The PDK used here is IHP SG13G2 with a modified .lib file: the timing, capacitance and power values were changed, while the .lef, .gds and wire RC files are unchanged. All results below are for the modified .lib, and differ from what the original PDK gives.

**src/rtl/tsm_and_scheduler_firstorder.sv**
```systemverilog
// tsm_and_scheduler_firstorder: round-robin sharing of one first-order TSM AND gate,
// one fresh randomness word per operation, gate inputs zeroed between operations.
module tsm_and_scheduler_firstorder #(
    parameter int NUM_REQ      = 4,
    parameter int ID_W         = 2,
    parameter int FLUSH_CYCLES = 1
) (
    input  logic                 clk,
    input  logic                 rst_n,
    input  logic [NUM_REQ-1:0]   req_valid,
    output logic [NUM_REQ-1:0]   req_ready,
    input  logic [2*NUM_REQ-1:0] req_share1,
    input  logic [2*NUM_REQ-1:0] req_share2,
    input  logic                 rnd_valid,
    input  logic [4:0]           rnd_data,
    output logic                 rnd_ready,
    output logic [2:0]           gate_rand_bit,
    output logic [1:0]           gate_rand_cmp,
    output logic [1:0]           gate_in_share1,
    output logic [1:0]           gate_in_share2,
    input  logic [5:0]           gate_out,
    output logic                 rsp_valid,
    input  logic                 rsp_ready,
    output logic [ID_W-1:0]      rsp_id,
    output logic [5:0]           rsp_data
);
    typedef enum logic [2:0] {IDLE, ISSUE, CAPTURE, RESP, FLUSH} state_t;

    state_t          state_q, state_d;
    logic [ID_W-1:0] rr_q, rr_d, id_q, id_d, win;
    logic [1:0]      sh1_q, sh1_d, sh2_q, sh2_d;
    logic [4:0]      rnd_q, rnd_d;
    logic [5:0]      rsp_data_q, rsp_data_d;
    logic [3:0]      cnt_q, cnt_d;
    logic            found, grant;

    always_comb begin
        win   = '0;
        found = 1'b0;
        for (int k = 0; k < NUM_REQ; k++) begin
            if (!found && req_valid[(int'(rr_q) + k) % NUM_REQ]) begin
                found = 1'b1;
                win   = ID_W'((int'(rr_q) + k) % NUM_REQ);
            end
        end
    end

    // A grant needs both a requester and a fresh randomness word, so rnd is consumed 1:1 with requests.
    assign grant     = (state_q == IDLE) && found && rnd_valid;
    assign req_ready = grant ? (NUM_REQ'(1) << win) : '0;
    assign rnd_ready = grant;

    always_comb begin
        state_d    = state_q;
        rr_d       = rr_q;
        id_d       = id_q;
        sh1_d      = sh1_q;
        sh2_d      = sh2_q;
        rnd_d      = rnd_q;
        rsp_data_d = rsp_data_q;
        cnt_d      = cnt_q;
        case (state_q)
            IDLE: if (grant) begin
                state_d = ISSUE;
                rr_d    = ID_W'((int'(win) + 1) % NUM_REQ);
                id_d    = win;
                sh1_d   = req_share1[2*int'(win) +: 2];
                sh2_d   = req_share2[2*int'(win) +: 2];
                rnd_d   = rnd_data;
            end
            ISSUE: begin
                state_d = CAPTURE;
                sh1_d   = '0;
                sh2_d   = '0;
                rnd_d   = '0;
            end
            CAPTURE: begin
                state_d    = RESP;
                rsp_data_d = gate_out;
            end
            RESP: if (rsp_ready) begin
                state_d = (FLUSH_CYCLES == 0) ? IDLE : FLUSH;
                cnt_d   = 4'(FLUSH_CYCLES);
            end
            FLUSH: begin
                cnt_d   = cnt_q - 4'd1;
                state_d = (cnt_q <= 4'd1) ? IDLE : FLUSH;
            end
            default: state_d = IDLE;
        endcase
    end

    always_ff @(posedge clk) begin
        if (!rst_n) begin
            state_q    <= IDLE;
            rr_q       <= '0;
            id_q       <= '0;
            sh1_q      <= '0;
            sh2_q      <= '0;
            rnd_q      <= '0;
            rsp_data_q <= '0;
            cnt_q      <= '0;
        end else begin
            state_q    <= state_d;
            rr_q       <= rr_d;
            id_q       <= id_d;
            sh1_q      <= sh1_d;
            sh2_q      <= sh2_d;
            rnd_q      <= rnd_d;
            rsp_data_q <= rsp_data_d;
            cnt_q      <= cnt_d;
        end
    end

    // Issue regs are non-zero only during ISSUE, so they drive the gate directly.
    assign gate_in_share1 = sh1_q;
    assign gate_in_share2 = sh2_q;
    assign gate_rand_bit  = rnd_q[2:0];
    assign gate_rand_cmp  = rnd_q[4:3];
    assign rsp_valid      = (state_q == RESP);
    assign rsp_id         = id_q;
    assign rsp_data       = rsp_data_q;
endmodule

```
**config.mk**
```make
export PLATFORM = ihp-sg13g2
export DESIGN_NAME = tsm_and_scheduler_firstorder
export DESIGN_NICKNAME = d
export VERILOG_FILES = /design/src/rtl/tsm_and_scheduler_firstorder.sv
export SDC_FILE = /design/constraint.sdc
export NUM_CORES = 1
export LEC_CHECK = 0
export ABC_AREA = 1
export BUFFER_PORTS_ARGS = -buffer_cell sg13g2_buf_2
export CORE_ASPECT_RATIO = 0.6
export CORE_MARGIN = 20
export CORE_UTILIZATION = 42
export DETAILED_ROUTE_END_ITERATION = 8
export GPL_TIMING_DRIVEN = 0
export LIB_FILES = /design/modified/sg13g2_stdcell_typ_1p20V_25C.lib
export PLACE_DENSITY_LB_ADDON = 0.12
export SYNTH_ARGS = -nofsm -noshare
export SYNTH_HDL_FRONTEND = slang
export SYNTH_SLANG_ARGS = --single-unit
```
**constraint.sdc**
```tcl
create_clock -name clk -period 2.35 [get_ports clk]
set_clock_uncertainty 0.1 [all_clocks]
set_input_delay 0.3525 -clock clk [delete_from_list [all_inputs] [get_ports clk]]
set_output_delay 0.3525 -clock clk [all_outputs]
set_load 0.01 [all_outputs]
```
**ihp-sg13g2_excerpts/config.mk**
```make
# Some lines of ihp-sg13g2/config.mk
# A value set with ?= is a default, which the design's own settings replace.
export DONT_USE_CELLS += \
sg13g2_lgcp_1 \
sg13g2_sighold \
sg13g2_slgcp_1 \
sg13g2_dfrbp_2
export CORE_MARGIN ?= 17.5
export PLACE_DENSITY ?= 0.65
export MIN_ROUTING_LAYER    ?= Metal2
export MAX_ROUTING_LAYER    ?= Metal5
```
**ihp-sg13g2_excerpts/tech.lef**
```lef
# Some lines of ihp-sg13g2/lef/sg13g2_tech.lef
LAYER Metal1
  TYPE ROUTING ;
  DIRECTION HORIZONTAL ;
  PITCH 0.42 ;
  WIDTH 0.16 ;
END Metal1
LAYER Metal2
  TYPE ROUTING ;
  DIRECTION VERTICAL ;
  PITCH 0.48 ;
  WIDTH 0.20 ;
END Metal2
LAYER Metal3
  TYPE ROUTING ;
  DIRECTION HORIZONTAL ;
  PITCH 0.42 ;
  WIDTH 0.20 ;
END Metal3
LAYER Metal4
  TYPE ROUTING ;
  DIRECTION VERTICAL ;
  PITCH 0.48 ;
  WIDTH 0.20 ;
END Metal4
LAYER Metal5
  TYPE ROUTING ;
  DIRECTION HORIZONTAL ;
  PITCH 0.42 ;
  WIDTH 0.20 ;
END Metal5
# Some lines of ihp-sg13g2/lef/sg13g2_stdcell.lef
SITE CoreSite
  CLASS CORE ;
  SIZE 0.48 BY 3.78 ;
END CoreSite
```
**ihp-sg13g2_excerpts/setRC.tcl**
```tcl
# Some lines of ihp-sg13g2/setRC.tcl
# Resistance in kohm and capacitance in pF, per um of wire. Final timing uses extracted values instead.
set_layer_rc -layer Metal2 -resistance 2.53519E-03 -capacitance 1.69121E-04
set_layer_rc -layer Metal3 -resistance 1.54329E-03 -capacitance 1.82832E-04
set_layer_rc -layer Metal4 -resistance 6.31424E-04 -capacitance 1.66454E-04
set_layer_rc -layer Metal5 -resistance 6.84051E-04 -capacitance 8.57431E-05
set_wire_rc -signal -resistance 2.07259E-03 -capacitance 1.73072E-04
set_wire_rc -clock -resistance 2.48603E-03 -capacitance 1.44812E-04
```
**ihp-sg13g2_excerpts/modified/cells.lib**
```liberty
/* modified .lib: these are not the original PDK's values */
/* Excerpt of the modified library that the flow read. It holds, for a selection of cell families,
   the type with the most total area after synthesis (run 1). Some cells of the worst setup path
   after synthesis (run 1) are included. Delay tables are given for some arcs of that path, cut to
   the rows and columns near its slews and loads. The other tables are samples, cut to their first
   index points. Everything else is left out. */
/* /design/modified/sg13g2_stdcell_typ_1p20V_25C.lib (modified) */
library (sg13g2_stdcell_typ_1p20V_25C) {
  delay_model : table_lookup;
  capacitive_load_unit (1,pf);
  leakage_power_unit : "1pW";
  time_unit : "1ns";
  voltage_unit : "1V";
  nom_voltage : 1.2;
  power_lut_template (POWER_7x7ds1) {
    variable_1 : input_transition_time;
    variable_2 : total_output_net_capacitance;
  }
  lu_table_template (TIMING_DELAY_7x7ds1) {
    variable_1 : input_net_transition;
    variable_2 : total_output_net_capacitance;
  }
  power_lut_template (passive_POWER_7x1ds1) {
    variable_1 : input_transition_time;
  }
  cell (sg13g2_a21oi_1) {
    area : 9.072;
    cell_leakage_power : 128.214;
    pin (Y) {
      direction : "output";
      function : "!((A1*A2)+B1)";
      internal_power () {
        related_pin : "B1";
        rise_power (POWER_7x7ds1) {
          index_1 ("0.0186, 0.0966");
          index_2 ("0.001, 0.0234, 0.039");
          values ( \
            "0.00257959, 0.00309428, 0.0030468", \
            "0.00251122, 0.00280801, 0.00286326" \
          );
        }
      }
    }
    pin (A1) {
      direction : "input";
      capacitance : 0.00283308;
    }
    pin (A2) {
      direction : "input";
      capacitance : 0.00286652;
    }
    pin (B1) {
      direction : "input";
      capacitance : 0.00270559;
    }
  }
  cell (sg13g2_a21oi_2) {
    area : 14.5152;
    pin (Y) {
      direction : "output";
      function : "!((A1*A2)+B1)";
      timing () {
        related_pin : "A1";
        timing_sense : negative_unate;
        timing_type : combinational;
        cell_rise (TIMING_DELAY_7x7ds1) {
          index_1 ("0.0186, 0.0966");
          index_2 ("0.001, 0.0468, 0.078");
          values ( \
            "0.0298824, 0.124964, 0.188301", \
            "0.0471085, 0.147625, 0.211285" \
          );
        }
      }
    }
    pin (A1) {
      direction : "input";
      capacitance : 0.00546426;
    }
    pin (A2) {
      direction : "input";
      capacitance : 0.00571546;
    }
    pin (B1) {
      direction : "input";
      capacitance : 0.0053017;
    }
  }
  cell (sg13g2_and2_1) {
    area : 9.072;
    cell_leakage_power : 108.712;
    pin (X) {
      direction : "output";
      function : "(A*B)";
      timing () {
        related_pin : "A";
        timing_sense : positive_unate;
        timing_type : combinational;
        cell_rise (TIMING_DELAY_7x7ds1) {
          index_1 ("0.0186, 0.0966");
          index_2 ("0.001, 0.0234, 0.039");
          values ( \
            "0.0570158, 0.116171, 0.153755", \
            "0.084699, 0.144691, 0.18221" \
          );
        }
      }
    }
    pin (A) {
      direction : "input";
      capacitance : 0.00211032;
    }
    pin (B) {
      direction : "input";
      capacitance : 0.00210498;
    }
  }
  cell (sg13g2_buf_16) {
    area : 45.36;
    cell_leakage_power : 817.38;
    pin (X) {
      direction : "output";
      function : "A";
    }
    pin (A) {
      direction : "input";
      capacitance : 0.0155154;
    }
  }
  cell (sg13g2_buf_8) {
    area : 23.5872;
    pin (X) {
      direction : "output";
      function : "A";
      timing () {
        related_pin : "A";
        timing_sense : positive_unate;
        timing_type : combinational;
        cell_rise (TIMING_DELAY_7x7ds1) {
          index_1 ("0.0186, 0.0966");
          index_2 ("0.001, 0.1872, 0.312");
          values ( \
            "0.0592226, 0.136434, 0.182933", \
            "0.0992992, 0.177757, 0.224098" \
          );
        }
      }
    }
    pin (A) {
      direction : "input";
      capacitance : 0.00779486;
    }
  }
  cell (sg13g2_dfrbpq_1) {
    area : 48.9888;
    cell_leakage_power : 495.201;
    pin (Q) {
      direction : "output";
      function : "IQ";
      timing () {
        related_pin : "CLK";
        timing_sense : non_unate;
        timing_type : rising_edge;
        cell_rise (TIMING_DELAY_7x7ds1) {
          index_1 ("0.0186, 0.0966");
          index_2 ("0.001, 0.0234, 0.039");
          values ( \
            "0.134428, 0.190538, 0.22779", \
            "0.166739, 0.223344, 0.260695" \
          );
        }
      }
    }
    pin (CLK) {
      direction : "input";
      capacitance : 0.00271429;
      internal_power () {
        rise_power (passive_POWER_7x1ds1) {
          index_1 ("0.0186, 0.0966");
          values ( \
            "0.00850604, 0.00820859" \
          );
        }
      }
    }
    pin (D) {
      direction : "input";
      capacitance : 0.00139123;
    }
    pin (RESET_B) {
      direction : "input";
      capacitance : 0.00498493;
    }
    ff (IQ,IQN) {
      clear : "RESET_B'";
      clocked_on : "CLK";
      next_state : "D";
    }
  }
  cell (sg13g2_inv_1) {
    area : 5.4432;
    cell_leakage_power : 42.2121;
    pin (Y) {
      direction : "output";
      function : "!(A)";
      internal_power () {
        related_pin : "A";
        rise_power (POWER_7x7ds1) {
          index_1 ("0.0186, 0.0966");
          index_2 ("0.001, 0.0234");
          values ( \
            "0.00141208, 0.00181585", \
            "0.00141167, 0.00159109" \
          );
        }
      }
    }
    pin (A) {
      direction : "input";
      capacitance : 0.0029248;
    }
  }
  cell (sg13g2_inv_2) {
    area : 7.2576;
    pin (Y) {
      direction : "output";
      function : "!(A)";
      timing () {
        related_pin : "A";
        timing_sense : negative_unate;
        timing_type : combinational;
        cell_rise (TIMING_DELAY_7x7ds1) {
          index_1 ("0.0966, 0.174, 0.3294");
          index_2 ("0.001, 0.0468, 0.078");
          values ( \
            "0.0346734, 0.130517, 0.176848", \
            "0.0425663, 0.164908, 0.216799", \
            "0.0519885, 0.21845, 0.283823" \
          );
        }
      }
    }
    pin (A) {
      direction : "input";
      capacitance : 0.00578838;
    }
  }
  cell (sg13g2_nand2_1) {
    area : 7.2576;
    cell_leakage_power : 86.1203;
    pin (Y) {
      direction : "output";
      function : "!(A*B)";
      timing () {
        related_pin : "B";
        timing_sense : negative_unate;
        timing_type : combinational;
        cell_rise (TIMING_DELAY_7x7ds1) {
          index_1 ("0.0186, 0.0966");
          index_2 ("0.001, 0.0234, 0.039");
          values ( \
            "0.0278031, 0.0947488, 0.140213", \
            "0.0548484, 0.140147, 0.186914" \
          );
        }
        cell_fall (TIMING_DELAY_7x7ds1) {
          index_1 ("0.0186, 0.0966");
          index_2 ("0.001, 0.0234");
          values ( \
            "0.0368139, 0.134584", \
            "0.0626791, 0.173313" \
          );
        }
      }
    }
    pin (A) {
      direction : "input";
      capacitance : 0.00274163;
    }
    pin (B) {
      direction : "input";
      capacitance : 0.00282921;
    }
  }
  cell (sg13g2_nand2_2) {
    area : 10.8864;
    pin (Y) {
      direction : "output";
      function : "!(A*B)";
      timing () {
        related_pin : "B";
        timing_sense : negative_unate;
        timing_type : combinational;
        cell_rise (TIMING_DELAY_7x7ds1) {
          index_1 ("0.0186, 0.0966, 0.174");
          index_2 ("0.001, 0.0468");
          values ( \
            "0.0258433, 0.0948409", \
            "0.0512113, 0.140179", \
            "0.0642594, 0.176448" \
          );
        }
      }
    }
    pin (A) {
      direction : "input";
      capacitance : 0.00531204;
    }
    pin (B) {
      direction : "input";
      capacitance : 0.00542747;
    }
  }
  cell (sg13g2_nor2_1) {
    area : 7.2576;
    cell_leakage_power : 55.5587;
    pin (Y) {
      direction : "output";
      function : "!(A+B)";
    }
    pin (A) {
      direction : "input";
      capacitance : 0.00380085;
    }
    pin (B) {
      direction : "input";
      capacitance : 0.00364882;
    }
  }
  cell (sg13g2_nor2_2) {
    area : 10.8864;
    pin (Y) {
      direction : "output";
      function : "!(A+B)";
      timing () {
        related_pin : "B";
        timing_sense : negative_unate;
        timing_type : combinational;
        cell_rise (TIMING_DELAY_7x7ds1) {
          index_1 ("0.0186, 0.0966");
          index_2 ("0.001, 0.0234");
          values ( \
            "0.0323033, 0.10329", \
            "0.0536483, 0.138572" \
          );
        }
      }
    }
    pin (A) {
      direction : "input";
      capacitance : 0.00725415;
    }
    pin (B) {
      direction : "input";
      capacitance : 0.0070054;
    }
  }
  cell (sg13g2_o21ai_1) {
    area : 9.072;
    cell_leakage_power : 132.972;
    pin (Y) {
      direction : "output";
      function : "!((A1+A2)*B1)";
      timing () {
        related_pin : "A1";
        timing_sense : negative_unate;
        timing_type : combinational;
        cell_rise (TIMING_DELAY_7x7ds1) {
          index_1 ("0.0186, 0.0966, 0.174");
          index_2 ("0.001, 0.0234");
          values ( \
            "0.0594889, 0.199028", \
            "0.08486, 0.227868", \
            "0.101357, 0.252551" \
          );
        }
      }
    }
    pin (A1) {
      direction : "input";
      capacitance : 0.00316926;
    }
    pin (A2) {
      direction : "input";
      capacitance : 0.00314016;
    }
    pin (B1) {
      direction : "input";
      capacitance : 0.00301705;
    }
  }
  cell (sg13g2_tiehi) {
    area : 7.2576;
    cell_leakage_power : 48.1949;
    pin (L_HI) {
      direction : "output";
      function : "1";
    }
  }
  cell (sg13g2_xnor2_1) {
    area : 14.5152;
    cell_leakage_power : 134.389;
    pin (Y) {
      direction : "output";
      function : "!(A^B)";
      timing () {
        related_pin : "A";
        timing_sense : non_unate;
        timing_type : combinational;
        cell_rise (TIMING_DELAY_7x7ds1) {
          index_1 ("0.0186, 0.0966");
          index_2 ("0.001, 0.0234");
          values ( \
            "0.0435169, 0.149132", \
            "0.0655502, 0.174866" \
          );
        }
      }
    }
    pin (A) {
      direction : "input";
      capacitance : 0.00618397;
    }
    pin (B) {
      direction : "input";
      capacitance : 0.00559714;
    }
  }
}
```
(results with the modified .lib)
# Cells and area after synthesis (run 1), for the excerpt's cell types
synth_cell_usage:
  columns: ["cell_type", "n", "area_um2"]
  rows:
  - ["dfrbpq_1", 26, 1273.7]
  - ["a21oi_1", 36, 326.6]
  - ["inv_1", 35, 190.5]
  - ["nand2_1", 21, 152.4]
  - ["nor2_1", 19, 137.9]
  - ["a21oi_2", 6, 87.1]
  - ["nand2_2", 7, 76.2]
  - ["o21ai_1", 6, 54.4]
  - ["buf_16", 1, 45.4]
  - ["and2_1", 4, 36.3]
  - ["inv_2", 5, 36.3]
  - ["nor2_2", 3, 32.7]
  - ["buf_8", 1, 23.6]
  - ["xnor2_1", 1, 14.5]
  - ["tiehi", 1, 7.3]
  - ["other types (8)", 31, 302.5]
  - ["total", 203, 2797.3]

# Worst setup path after synthesis (run 1), arc by arc
# OpenSTA, ideal clock, no wires.
synth_launch:
  path_type: "input -> output"
  input_arrival_ns: 0.3525
synth_path_arcs:
  columns: ["cell_type", "arc", "edge_in_out", "in_slew_ns", "fanout", "output_load_pF", "arc_delay_ns"]
  rows:
  - ["nand2_1", "B -> Y", "rise -> fall", 0.0000, 2, 0.0082, 0.0612]
  - ["nand2_1", "B -> Y", "fall -> rise", 0.0625, 2, 0.0088, 0.0701]
  - ["inv_2", "A -> Y", "rise -> fall", 0.0595, 2, 0.0081, 0.0380]
  - ["nand2_2", "B -> Y", "fall -> rise", 0.0263, 1, 0.0059, 0.0359]
  - ["inv_2", "A -> Y", "rise -> fall", 0.0295, 1, 0.0055, 0.0262]
  - ["a21oi_2", "A1 -> Y", "fall -> rise", 0.0172, 2, 0.0092, 0.0465]
  - ["nand2_2", "A -> Y", "rise -> fall", 0.0461, 10, 0.0300, 0.1085]
  - ["inv_2", "A -> Y", "fall -> rise", 0.1085, 2, 0.0151, 0.0667]
  - ["buf_8", "A -> X", "rise -> rise", 0.0547, 10, 0.0392, 0.0937]
  - ["nand2_2", "B -> Y", "rise -> fall", 0.0364, 3, 0.0118, 0.0663]
  - ["nor2_2", "B -> Y", "fall -> rise", 0.0570, 2, 0.0159, 0.0946]
synth_path_end:
  arrival_ns: 1.0601
  required_time_ns: 1.8975
  path_slack_ns: 0.8374

(results with the modified .lib)
==> out/results.tsv, run 1 <==
metric	value	unit
fmax	462	MHz
ir_worst_vdd	2500	µV
die_w	145	µm
hold_path.startpoint	gate_in_share2[0]	
grtUsageTotal	0.0563	
status	finished clean	
yosys-top-cells-area	dfrbpq_1, a21oi_1, inv_1, nand2_1, a22oi_1	
start_util	0.440	
placed_cells	291	
drt_drc_violations_left	0	
ant_nets	0	
clock-sinks	26	
clk_path_buf_depth	2	
cts_buffers	5	
wl_per_cell	20.0	µm
reg2reg_depth	17	
grt_pass1_vias	1621	
critPathLaunchType	flop	
io_buffers	56	
post_cts.repair.setup_buffers	0	
netlist.area_leader.share	0.455	
yosys_warnings	1	
path_max_fanout	8	
timing.rr.start	rr_q[0]	
cellLeakagePower	0.155	µW
utilization	0.573	
drive_gt1_frac	0.295	
num_tap_cells	0	
finalHoldViolCount	0	
syn_inst	203	
min_period	2.16	ns
dieArea	15000	µm²
crit_required	1.90	ns
syn_to_final_growth	30.2	%
crit_type	flop to output port	
path_cells	buf_16 -> buf_2 -> nor2_1 -> a21oi_1 -> inv_1 -> nand2_2 -> inv_2 -> a21oi_2 -> nand2_2 -> buf_4 -> inv_2 -> buf_8 -> buf_4 -> nand2_2 -> nor2_2 -> buf_2	
diodes	0	
crit_top_cell	nand2_2	
synth_largest_area_cell	dfrbpq_1	
cts.reportedPaths.clkPinSlew	0.05	ns
core	6360	µm²
synthTopCellsByCount	a21oi_1, inv_1, dfrbpq_1	
cap_viol_max_count	0	
maxSlewHeadroom	0.890	
seq_area_frac_synth	0.455	
cp-endpoint	req_ready[1]	
nets	333	
slew_viol_final	0	
overflow	0	
vias	1465	
hpwl	5060	µm
hold_path_class	flop to flop	
crit_start	rr_q[0]	
ys_types	23	
drtIter0Drc	69	
worst_pin_slew	0.276	ns
crit_arrival	1.71	ns
finalSetupViolations	0	
insertion_delay	0.20	ns
synthMostInstantiatedCell	a21oi_1	
rsz0062_at_grt	false	
antenna_found_initial	0	
synth_seq_cells	26	
syn_area	2800	µm²
powerDensity	369	nW/µm²
io_pins	58	
num_rows	16	
crit_path_end_kind	output port	
vias_per_cell	4.92	
reg2reg_to	rr_q[1]	
stdcell_count	298	
root_buffer	buf_4	
place_congestion	0.597	
whs	0.165	ns
drv_fanout	0	
setup_tns	0	ns
period_share	0.920	
drtPass1Iterations	4	
die_height	103	µm
fill_cells	361	
r2r_slack	0.68	ns
slowest_stage	dfrbpq_1	
wirelength	5970	µm
cts.htree.levels	2	
grt_first_pass_wirelength	9610	µm
cpPeakStageDelay	0.20	ns
synth_flop_cell	dfrbpq_1	
cts_tree	done	
grt_max_degree	9	
min_path_cells	2	
avgSynthCellArea	13.8	µm²
-- metrics by stage --
step / area (µm²) / setup WS, ns / total power (µW)
after detailed placement: 3540 / 0.119 / 1140
after floorplan: 2980 / 0.837 / 943
final: 3640 / 0.187 / 1340
after CTS: 3630 / 0.0194 / 1350
after global routing: 3640 / 0.0314 / 1440
after global placement: 3490 / 0.515 / 1120
-- placed cells by master, fill, tap and decap left out, types with 7 or more instances in the layout --
master,n
buf_2,57
nand2_2,8
inv_1,37
tiehi,26
buf_4,7
a22oi_1,13
nand2_1,20
buf_1,7
dfrbpq_1,26
a21oi_1,36
nor2_1,19
-- flip-flops by register name, summed over array words and instances (netlist names) --
| register | cells |
|---|---|
| cnt_q | 4 |
| gate_in_share1 | 2 |
| gate_in_share2 | 2 |
| rnd_q | 5 |
| rr_q | 2 |
| rsp_data | 6 |
| rsp_id | 2 |
| state_q | 3 |
-- critical path, delay by kind of cell, from the launching register on --
| family | cells | cell delay (ns) |
|---|---|---|
| AO/OA/AOI/OAI | 2 | 0.15 |
| flip-flops | 1 | 0.20 |
| buffers and inverters | 9 | 0.81 |
| AND/OR/NAND/NOR | 5 | 0.35 |
-- what timing repair did --
action | in CTS | in global routing
hold buffers | 0 | 0
gates resized for setup | 2 | 4
endpoints found under the setup margin | 3 | 3
-- power by group --
group          internal [µW]  switching, µW
registers                541           30.7
clock network            116           89.5
logic                    265            302
total                    922            422
-- logic make-up (layout without fill, tap and decap cells) --
logic type | Yosys count | count (layout) | synth area share
DFF | 26 | 26 | 0.455
and+or+nand+nor | 69 | 69 | 0.206
other | 1 | 26 | 0.00259
AOI/OAI and AO/OA | 61 | 61 | 0.218
buffers and inverters | 45 | 115 | 0.114
xor gates and xnor gates | 1 | 1 | 0.00519
-- worst min-delay path by stage --
stage                              to  slack (ns)
CTS                 gate_in_share2[0]        0.17
floorplan                    cnt_q[1]        0.15
global route                 rnd_q[1]        0.18
global placement    gate_in_share2[0]        0.15
detailed placement           rnd_q[0]        0.16
finish              gate_in_share2[0]        0.17
-- cell type report --
type	instances	area [µm²]	share of cell area
timing repair buffer	63	575	0.158
clock buffer	5	72.6	0.0199
buffer	5	90.7	0.0249
clock inverter	2	10.9	0.00299
multi-input combinational	131	1200	0.330
inverter	40	227	0.0623
tie	26	189	0.0518
sequential	26	1270	0.350
-- routing by layer --
| layer | up-vias | track usage | wire, µm |
|---|---|---|---|
| Metal1 | 846 | - | - |
| Metal2 | 604 | 0.123 | 2900 |
| Metal3 | 15 | 0.104 | 3020 |
| Metal4 | 0 | 0 | 50 |
| Metal5 | - | 0 | 0 |
Power figures use the tool's default switching activity.
==> run 2, diff against run 1 <==
- BUFFER_PORTS_ARGS: -buffer_cell sg13g2_buf_2 -> -buffer_cell sg13g2_buf_1
- clock period: 2.35 -> 2.51 ns (I/O delays scaled with it)
(results with the modified .lib)
==> run 2 against run 1 <==
  * Global-route usage rose by 0.15 points
  * Sequential power shrank 6.5%
  * Worst hold slack got worse by 0.0020 ns
  * Largest cell class unchanged
==> out/results.tsv, run 2 (synthesized netlist as in run 1, its figures left out) <==
metric	value	unit
crit_start	rr_q[0]	
num_tap_cells	0	
period_share	0.899	
status	finished clean	
clock-sinks	26	
path_cells	buf_16 -> buf_2 -> nor2_1 -> a21oi_1 -> inv_1 -> nand2_2 -> inv_2 -> a21oi_2 -> nand2_2 -> buf_2 -> inv_2 -> buf_8 -> buf_2 -> nand2_2 -> nor2_2 -> buf_1	
ir_worst_vdd	2970	µV
setup_tns	0	ns
num_rows	16	
cts_buffers	5	
rsz0062_at_grt	false	
place_congestion	0.597	
path_max_fanout	8	
drtIter0Drc	37	
grt_first_pass_wirelength	9890	µm
grt_max_degree	9	
cts.reportedPaths.clkPinSlew	0.05	ns
wirelength	5870	µm
largest_reg_flops	6	
hpwl	4970	µm
crit_type	flop to output port	
syn_to_final_growth	26.0	%
clk_path_buf_depth	2	
die_height	103	µm
insertion_delay	0.21	ns
grt_pass1_vias	1644	
fill_cells	393	
hold_path_class	flop to flop	
io_pins	58	
slew_viol_final	0	
vias	1460	
drt_drc_violations_left	0	
powerDensity	347	nW/µm²
crit_required	2.03	ns
cellLeakagePower	0.155	µW
r2r_slack	0.78	ns
finalHoldViolCount	0	
root_buffer	buf_4	
cts_resized	0	
cts_tree	done	
start_util	0.440	
reg2reg_depth	17	
drtPass1Iterations	4	
crit_arrival	1.78	ns
antenna_found_initial	0	
layout_common_cells	buf_1, inv_1, a21oi_1, dfrbpq_1, tiehi	
wl_per_cell	19.7	µm
cts_hold_buf	0	
timing.rr.start	rr_q[0]	
min_path_cells	2	
worst_pin_slew	0.272	ns
crit_path_end_kind	output port	
utilization	0.555	
min_to	gate_in_share2[0]	
overflow	0	
diodes	0	
die_w	145	µm
hold_path.startpoint	gate_in_share2[0]	
drv_fanout	0	
finalSetupViolations	0	
fmax	443	MHz
grtUsageTotal	0.0578	
critPathLaunchType	flop	
post_cts.repair.setup_buffers	0	
cts.htree.levels	2	
drive_gt1_frac	0.104	
io_buffers	56	
nets	333	
cap_viol_max_count	0	
cpPeakStageDelay	0.20	ns
min_period	2.26	ns
maxSlewHeadroom	0.891	
mostFrequentLayoutCell	buf_1	
dieArea	15000	µm²
reg2reg_to	rr_q[1]	
slowest_stage	dfrbpq_1	
core	6360	µm²
ant_nets	0	
vias_per_cell	4.90	
run 2: cell types whose count changed in the layout (fill, tap and decap cells not counted):
cell     delta
buf_4       -2
buf_1      +56
nand2_1     +1
nand2_2     -1
buf_2      -54
run 2: critical path: cells and delay by family, from the launching register on:
family / cells / cell delay, ns
and+or+nand+nor: 5 / 0.35
buffers and inverters: 9 / 0.86
DFF: 1 / 0.20
AOI/OAI and AO/OA: 2 / 0.15
run 2: layout make-up:
class	count	area (µm²)	share of cell area
multi-input cells	131	1200	0.340
flip-flops and latches	26	1270	0.361
clock buffers	5	72.6	0.0206
clock inverters	2	10.9	0.00309
tie cells	26	189	0.0535
plain buffers	5	90.7	0.0257
inverters	40	227	0.0643
repair buffers	63	463	0.131
run 2: worst max-delay path by stage:
stage	end	cells after the start
after global routing	req_ready[1]	16
after detailed placement	req_ready[1]	16
after CTS	req_ready[1]	16
final	req_ready[1]	16
after floorplan	req_ready[1]	11
after global placement	req_ready[1]	13
run 2: metal layers:
metal,vias up,track usage,part of all wire,wire length [µm]
Metal5,-,0,0,0
Metal4,0,0,0.0044,26
Metal3,6,0.110,0.52,3060
Metal2,611,0.123,0.47,2790
Metal1,843,-,-,-
run 2: per-stage QoR:
step / power [µW] / hold slack (ns) / setup slack [ns] / instances / instance area, µm²
global placement: 1020 / 0.144 / 0.602 / 284 / 3390
floorplan: 883 / 0.148 / 0.949 / 228 / 2980
finish: 1220 / 0.163 / 0.254 / 298 / 3530
CTS: 1230 / 0.165 / 0.0102 / 298 / 3520
detailed placement: 1030 / 0.152 / 0.245 / 291 / 3440
global route: 1320 / 0.176 / 0.0284 / 298 / 3530
run 2: report_power, final:
group	internal, µW	total (µW)	switching (µW)
Sequential	506	534	28.2
Clock	109	195	85.9
Combinational	215	494	279
==> run 3, diff against run 2 <==
- CORE_UTILIZATION: 42 -> 25
(results with the modified .lib)
==> run 3 against run 2 <==
  * Critical path type unchanged
  * Total power rose by 1.1%
  * Non-clock buffer count did not move
  * Via count up 2.6%
  * Largest cell class unchanged
  * Clock-buffer cell count is the same
  * Critical endpoint unchanged
  * Clock power hardly changed
==> out/results.tsv, run 3 (synthesized netlist as in run 1, its figures left out) <==
metric	value	unit
drtIter0Drc	25	
metal2Wirelength	3050	µm
power.internal	830	µW
stdcell_count	298	
layout_common_cells	buf_1, inv_1, a21oi_1, dfrbpq_1, tiehi	
place_congestion	0.555	
maxSlewHeadroom	0.885	
wl_per_cell	21.5	µm
grt_max_degree	9	
start_util	0.271	
overflow	0	
grt_pass1_vias	1717	
reg2reg_depth	17	
nets	333	
grtUsageTotal	0.0426	
powerDensity	351	nW/µm²
drt_drc_violations_left	0	
reg2reg_to	rr_q[1]	
cellLeakagePower	0.358	µW
crit_required	2.03	ns
num_tap_cells	0	
crit_arrival	1.81	ns
status	finished clean	
p_switching	407	µW
min_period	2.28	ns
setup_tns	0	ns
seq_power_share	0.432	
mostFrequentLayoutCell	buf_1	
ant_nets	0	
cts.htree.levels	2	
drtPass1Iterations	4	
route.metal4.wl	19	µm
power.total	1240	µW
rsz0062_at_grt	false	
clk_path_buf_depth	2	
insertion_delay	0.20	ns
critPathLaunchType	flop	
finalHoldViolCount	0	
vias_per_cell	5.03	
p_comb_frac	0.409	
post_cts.repair.setup_buffers	0	
clock-sinks	26	
root_buffer	buf_4	
hold_path_class	flop to flop	
die_height	122	µm
cts_tree	done	
largest_reg_flops	6	
ir_worst_vdd	4400	µV
cts_buffers	5	
wirelength	6400	µm
path_max_fanout	8	
crit_type	flop to output port	
hpwl	5530	µm
syn_to_final_growth	26.0	%
route.metal3.wl	3330	µm
drive_gt1_frac	0.104	
io_buffers	56	
finalSetupViolations	0	
utilization	0.342	
switching_share	0.329	
placed_cells	291	
cts_hold_buf	0	
diodes	0	
cap_viol_max_count	0	
grt_first_pass_wirelength	10100	µm
dieArea	21500	µm²
hold_path.startpoint	gate_in_share1[0]	
worst_pin_slew	0.289	ns
min_path_cells	2	
crit_path_end_kind	output port	
r2r_slack	0.75	ns
fmax	438	MHz
timing.rr.start	rr_q[0]	
period_share	0.910	
io_pins	58	
die_w	177	µm
clock_power_share	0.160	
min_to	gate_in_share1[0]	
vias	1498	
num_rows	20	
slew_viol_final	0	
antenna_found_initial	0	
drv_fanout	0	
core	10300	µm²
cts.reportedPaths.clkPinSlew	0.05	ns
run 3: worst max-delay path by stage:
stage                         to  slack, ns          from
finish              req_ready[1]       0.23       rr_q[0]
global route        req_ready[1]       0.03       rr_q[0]
CTS                 req_ready[1]       0.05       rr_q[0]
detailed placement  req_ready[1]       0.21       rr_q[0]
global placement    req_ready[1]       0.57  req_valid[1]
floorplan           req_ready[1]       0.95  req_valid[2]
run 3: through the flow:
step                      instance area (µm²)  setup WS, ns  hold WS, ns
after floorplan                          2980         0.949        0.148
after global placement                   3390         0.567        0.147
after detailed placement                 3440         0.205        0.153
after CTS                                3520        0.0465        0.166
after global routing                     3530        0.0297        0.178
final                                    3530         0.225        0.163
run 3: power groups by stage:
stage | Combinational (µW) | Clock [µW] | Sequential, µW
after floorplan | 337 | 0 | 547
after global placement | 493 | 0 | 543
after detailed placement | 505 | 0 | 542
after CTS | 507 | 206 | 535
after global routing | 571 | 220 | 540
final | 506 | 197 | 534
run 3: repair_timing:
action                                  in CTS  in global routing
endpoints found under the setup margin       1                  3
pin swaps                                    0                  0
gates resized for setup                      1                  2
run 3: final cells by class:
cell class,count,area (µm²)
inverters,40,227
tie cells,26,189
clock buffers,5,72.6
multi-input cells,131,1200
fillers,715,6780
repair buffers,63,463
flip-flops and latches,26,1270
plain buffers,5,90.7
clock inverters,2,10.9
run 3: routing by layer:
metal,share of wire,global-route usage,vias to the layer above
Metal1,-,-,845
Metal3,0.52,0.0824,6
Metal5,0,0,-
Metal4,0.0030,0,0
Metal2,0.48,0.0885,647
run 3: worst max-delay path, stage by stage (launching register included):
cell and delay [ns]:
dfrbpq_1 0.20, buf_16 0.10, buf_2 0.13, nand2_1 0.11, nand2_1 0.09, inv_2 0.04, nand2_2 0.04, inv_2 0.03
a21oi_2 0.05, nand2_2 0.08, buf_2 0.15, inv_2 0.06, buf_8 0.08, buf_2 0.13, nand2_2 0.10, nor2_2 0.08
buf_1 0.13
